[config.mk]
export PLATFORM = asap7
export DESIGN_NAME = booth_seq_multiplier
export DESIGN_NICKNAME = d
export VERILOG_FILES = /design/src/rtl/booth_seq_multiplier.sv
export SDC_FILE = /design/constraint.sdc
export NUM_CORES = 1
export LEC_CHECK = 0
export BUFFER_PORTS_ARGS = -buffer_cell BUFx2_ASAP7_75t_R
export CORE_ASPECT_RATIO = 2
export CORE_MARGIN = 1.5
export CORE_UTILIZATION = 40
export CORNER = TC
export DETAILED_ROUTE_END_ITERATION = 12
export SETUP_SLACK_MARGIN = 10.0
export SYNTH_ARGS = -nofsm -noshare
export SYNTH_HDL_FRONTEND = slang
export SYNTH_SLANG_ARGS = --single-unit
export TNS_END_PERCENT = 50
[constraint.sdc]
# times in ps, capacitances in fF
create_clock -name clk -period 408 [get_ports clk]
set_clock_uncertainty 15 [all_clocks]
set_input_delay 40.8 -clock clk [delete_from_list [all_inputs] [get_ports clk]]
set_output_delay 40.8 -clock clk [all_outputs]
set_load 5 [all_outputs]
[src/rtl/booth_seq_multiplier.sv]
// Sequential radix-2 Booth multiplier with per-operation signed/unsigned mode.
// One Booth step per clock; the result is loaded one edge after the last step and held until the next one.
module booth_seq_multiplier #(
    parameter int WIDTH = 6,
    parameter int CNT_W = $clog2(WIDTH + 2)
) (
    input  logic                 clk,
    input  logic                 rst,
    input  logic                 start,
    input  logic                 tc,
    input  logic [WIDTH-1:0]     x,
    input  logic [WIDTH-1:0]     y,
    output logic                 busy,
    output logic                 done,
    output logic [2*WIDTH-1:0]   result
);

    localparam int E = WIDTH + 1;

    typedef enum logic [1:0] {
        S_IDLE,
        S_CALC,
        S_DONE
    } state_t;

    state_t               r_state;
    logic [E-1:0]         r_a;
    logic [E-1:0]         r_q;
    logic                 r_q1;
    logic [E-1:0]         r_m;
    logic [CNT_W-1:0]     r_cnt;
    logic                 r_busy;
    logic                 r_done;
    logic [2*WIDTH-1:0]   r_result;

    logic [E-1:0]         w_x_ext;
    logic [E-1:0]         w_y_ext;
    logic [E-1:0]         w_a_sel;

    // The extra bit keeps unsigned operands non-negative under Booth recoding.
    assign w_x_ext = {tc & x[WIDTH-1], x};
    assign w_y_ext = {tc & y[WIDTH-1], y};

    always_comb begin
        w_a_sel = r_a;
        case ({r_q[0], r_q1})
            2'b01:   w_a_sel = r_a + r_m;
            2'b10:   w_a_sel = r_a - r_m;
            default: w_a_sel = r_a;
        endcase
    end

    always_ff @(posedge clk) begin
        if (!rst) begin
            r_state  <= S_IDLE;
            r_a      <= '0;
            r_q      <= '0;
            r_q1     <= 1'b0;
            r_m      <= '0;
            r_cnt    <= '0;
            r_busy   <= 1'b0;
            r_done   <= 1'b0;
            r_result <= '0;
        end else begin
            case (r_state)
                S_IDLE: begin
                    r_done <= 1'b0;
                    if (start) begin
                        r_m     <= w_x_ext;
                        r_q     <= w_y_ext;
                        r_q1    <= 1'b0;
                        r_a     <= '0;
                        r_cnt   <= '0;
                        r_busy  <= 1'b1;
                        r_state <= S_CALC;
                    end
                end
                S_CALC: begin
                    if (r_cnt == CNT_W'(E)) begin
                        // {A,Q} holds the 2E-bit product; its low 2*WIDTH bits are exact.
                        r_result <= {r_a[WIDTH-2:0], r_q};
                        r_done   <= 1'b1;
                        r_state  <= S_DONE;
                    end else begin
                        r_a   <= {w_a_sel[E-1], w_a_sel[E-1:1]};
                        r_q   <= {w_a_sel[0], r_q[E-1:1]};
                        r_q1  <= r_q[0];
                        r_cnt <= r_cnt + 1'b1;
                    end
                end
                S_DONE: begin
                    r_done  <= 1'b0;
                    r_busy  <= 1'b0;
                    r_state <= S_IDLE;
                end
                default: begin
                    r_done  <= 1'b0;
                    r_busy  <= 1'b0;
                    r_state <= S_IDLE;
                end
            endcase
        end
    end

    assign busy   = r_busy;
    assign done   = r_done;
    assign result = r_result;

endmodule

==> out/results.txt <==
The startpoint of the most critical register-to-register path is r_q[0]. Accumulated negative setup slack: 0 ps. The number of input and output port buffers inserted is 29. The worst hold path begins at y[5]. Dividing total power by cell area gives a power density of 8277 nW/µm². Sequential cells were found to cover 36.65% of the synthesized design area. The logs give 145.3 µm² for the area enclosed by the die boundary and 5.653% for the all-layer global routing usage. CTS placed an instance of BUFx4 at the clock tree root.

The wire length of the first global-routing pass is 1.023 mm, and the clock edge transition at the registers on the reported setup and hold paths is 25 ps. TritonCTS built the clock tree. Setup violations remaining at the end of the flow were counted as 0.

Each instance of the synthesized netlist takes up on average 0.1294 µm². The synthesized netlist contains 32 unique library cells. The class of the worst hold path was input port to flop. The worst reg2reg path depth is 9.

The tools report the arrival time reported for the critical path endpoint as 423 ps. The tools report the sort of element at the start of the critical path as a flop. For this run the aggregate overflow at the end of global routing stands at 0. 0 antenna diodes ended up in the layout. After detailed routing, the total wire length is 648 µm.

In the routed design, unresolved DRC markers number 0. Based on the critical path, the design can be clocked at up to 2.595 GHz. The number of warnings printed during yosys synthesis came out at 1. The per-cell via count in the routed design is 6.000, and the core occupancy in the finished layout is 48.35%.

The layout overhead on the synthesized area is 18.19%. The synthesized design contains 40 register bits. The tools report the worst-case headroom to the max-slew limit as 58.65%. For the worst setup path, the data required time is 446 ps. The H-tree was split into 2 levels. The number of violations of the max-capacitance limit was 0; the maximum fanout count along the critical path was 8. The worst-case hold path end point was r_q[6]. Hold is met by 5.766 ps. In this run the remaining antenna-violating nets after routing total 0. The floorplan has 46 rows. Across all register-to-register paths, the minimum setup slack is 23 ps.

Reg-to-reg endpoint: r_a[4]. The initial utilization of the core area, before any placement, comes to 40.91%. Detailed-router iteration count before antenna repair: 3. In the final design database the tool counted 298 nets. The count of endpoints failing hold in the final timing report was 0; the clock buffer count from CTS was 5.

The combined area of the multi-input logic cells came out at 17.74 µm². The number of global-route vias before repair is 2148, and the horizontal die dimension is 9.307 µm. The number of nets handed over by synthesis was 264.

The largest net degree at the start of global routing is 25. Summed over all nets, the half-perimeter wirelength after detailed placement is 499.7 µm. Dividing the detail-routed wire length by the instance count gives 1.737 µm. Share of flip-flops with an asynchronous set or reset: 0%. The clock passes through at most 2 buffers. The worst-case IR drop observed on VDD is 2151 µV. In the final layout, flip-flops and latches occupy 11.66 µm². For the pin with the worst max-slew slack, the measured transition is 132.3 ps. STA classifies the critical path endpoint as a flop. The first routing iteration left 80 violations. The total standard cell area after synthesis was 31.83 µm²; the post-route fraction of the period consumed by the critical path was 94.46%.

Clock network latency to the later pin of the worst-skew pair: 58 ps. The share of cells above drive strength 1 is 44.84%, and the count of vias placed by the detailed router is 2238. The class of the most critical setup path was flop to flop. The count of final max-slew check failures came out at 0. The number of cells produced by synthesis is 246, and the total leakage power is 32.09 nW. The top flip-flop cell by instance count after synthesis is DFFHQNx1.

The floorplan step defined a core boundary enclosing 77.80 µm². Setup repair after global routing left no endpoint under its margin. The run finished with clean final reports. After filler insertion, the fill cell instance count of the layout stands at 424.

The clock sink count was 40; the vertical die dimension was 15.61 µm. Routability-driven placement finished with a final weighted congestion of 0.4989. Pin placement for this block handled 30 I/O pins. The clock period could shrink to 385.4 ps.

Counting instances, the worst hold path has a depth of 3.
area by class of cell:
cell class,count,area share [%]
Timing Repair Buffer,41,8.178
Sequential cell,40,31.01
Multi-Input combinational cell,164,47.17
Inverter,28,3.488
Clock buffer,8,3.023
Tap cell,92,7.132
timing repair:
| action | 4_1_cts | 5_1_grt |
|---|---|---|
| gates resized for setup | 0 | 0 |
| hold endpoints to repair | 6 | 0 |
| setup buffers | 0 | 2 |
| hold buffers | 6 | 0 |
| endpoints found under the setup margin | 0 | 1 |
stage by stage:
step           worst slack [ps]  total power, W  cells  instance area [µm²]
5_1_grt                   12.71       0.0003208    373                37.62
3_5_place_dp              23.41       0.0002199    357                35.87
6_report                  22.60       0.0003113    373                37.62
3_3_place_gp              27.48       0.0002197    357                35.87
4_1_cts                   16.01       0.0003113    371                37.44
2_1_floorplan             24.10       0.0002097    246                31.83
cells in the mapped netlist (2+ instances only):
cell      number  share of area, %
DFFHQNx1      40                37
OA211x2       30                11
INVx1         26               3.6
NAND2x1       25               6.9
NOR2x1        15               4.1
AND2x2        13               3.6
AO21x1        13               3.6
BUFx2         12               2.7
OA21x2        10               3.2
AND3x1         8               2.2
OR3x1          8               2.2
XOR2x2         8               4.0
AO32x1         6               2.2
MAJx2          3               1.2
OAI22x1        3               1.4
OR2x2          3              0.82
XNOR2x2        3               1.5
AO22x1         2              0.82
AOI211x1       2               1.1
FAx1           2               1.3
OA31x2         2               1.4
OAI21x1        2              0.73
worst max-delay path by stage:
stage,startpoint,end,cells after the start
final,r_q[0],r_a[4],9
after detailed placement,r_q[0],r_a[4],9
after global placement,r_q[0],r_a[4],9
after CTS,r_q[0],r_a[4],9
after global routing,r_q[0],r_a[4],9
after floorplan,r_q[0],r_a[4],9
worst max-delay path: stages, from the launching register on:
cell and delay, ps:
DFFHQNx1 71, INVx5 15, AO21x1 25, XOR2x2 29
FAx1 44, FAx1 46, MAJx2 40, OA211x2 34
AND5x1 27, OR3x2 34
state kept, by name (all words and copies together) (netlist names):
signal	count
busy	1
r_a	6
r_q	7
done	1
r_m	7
r_cnt	3
result	12
r_q1	1
r_state	2
power by group:
part           internal [W]   total, W  switching (W)
Clock             0.0000534  0.0000935      0.0000401
Sequential         0.000123   0.000130     0.00000714
Combinational     0.0000447  0.0000880      0.0000432
placed cells by master (no fill, tap or decap), drive strengths merged:
cell type / netlist / final
FA: 2 / 2
BUF: 14 / 49
AND4: 1 / 1
AOI211: 2 / 2
AND2: 13 / 13
OAI21: 2 / 2
MAJ: 3 / 3
AO32: 6 / 6
AO221: 1 / 1
AND5: 1 / 1
OAI22: 3 / 3
XNOR2: 3 / 3
DFFHQN: 40 / 40
OA21: 10 / 10
NOR2: 15 / 15
AO22: 2 / 2
AND3: 8 / 8
OA211: 30 / 30
AOI22: 1 / 1
INV: 28 / 28
OA222: 1 / 1
OR3: 9 / 9
OR2: 3 / 3
AO21: 13 / 13
NAND2: 25 / 25
XOR2: 8 / 8
OA31: 2 / 2
kinds of logic (layout without fill, tap and decap cells):
group | Yosys count | after routing | share of synthesized area [%]
AOI/OAI and AO/OA | 73 | 73 | 26.84
DFF | 40 | 40 | 36.65
xor gates and xnor gates | 11 | 11 | 5.543
adders and majority gates | 5 | 5 | 2.519
and+or+nand+nor | 75 | 75 | 20.84
buffers and inverters | 42 | 77 | 7.604
per-layer routing:
layer	wire, µm	GRT usage, %	part of all wire (%)	vias to the layer above
M7	0	0	0	-
M1	-	-	-	914
M4	34	1.587	5.2	23
M3	378	13.52	58	77
M5	20	2.187	3.1	0
M2	214	9.712	33	1224
M6	0	0	0	0
Power figures use the tool's default switching activity.
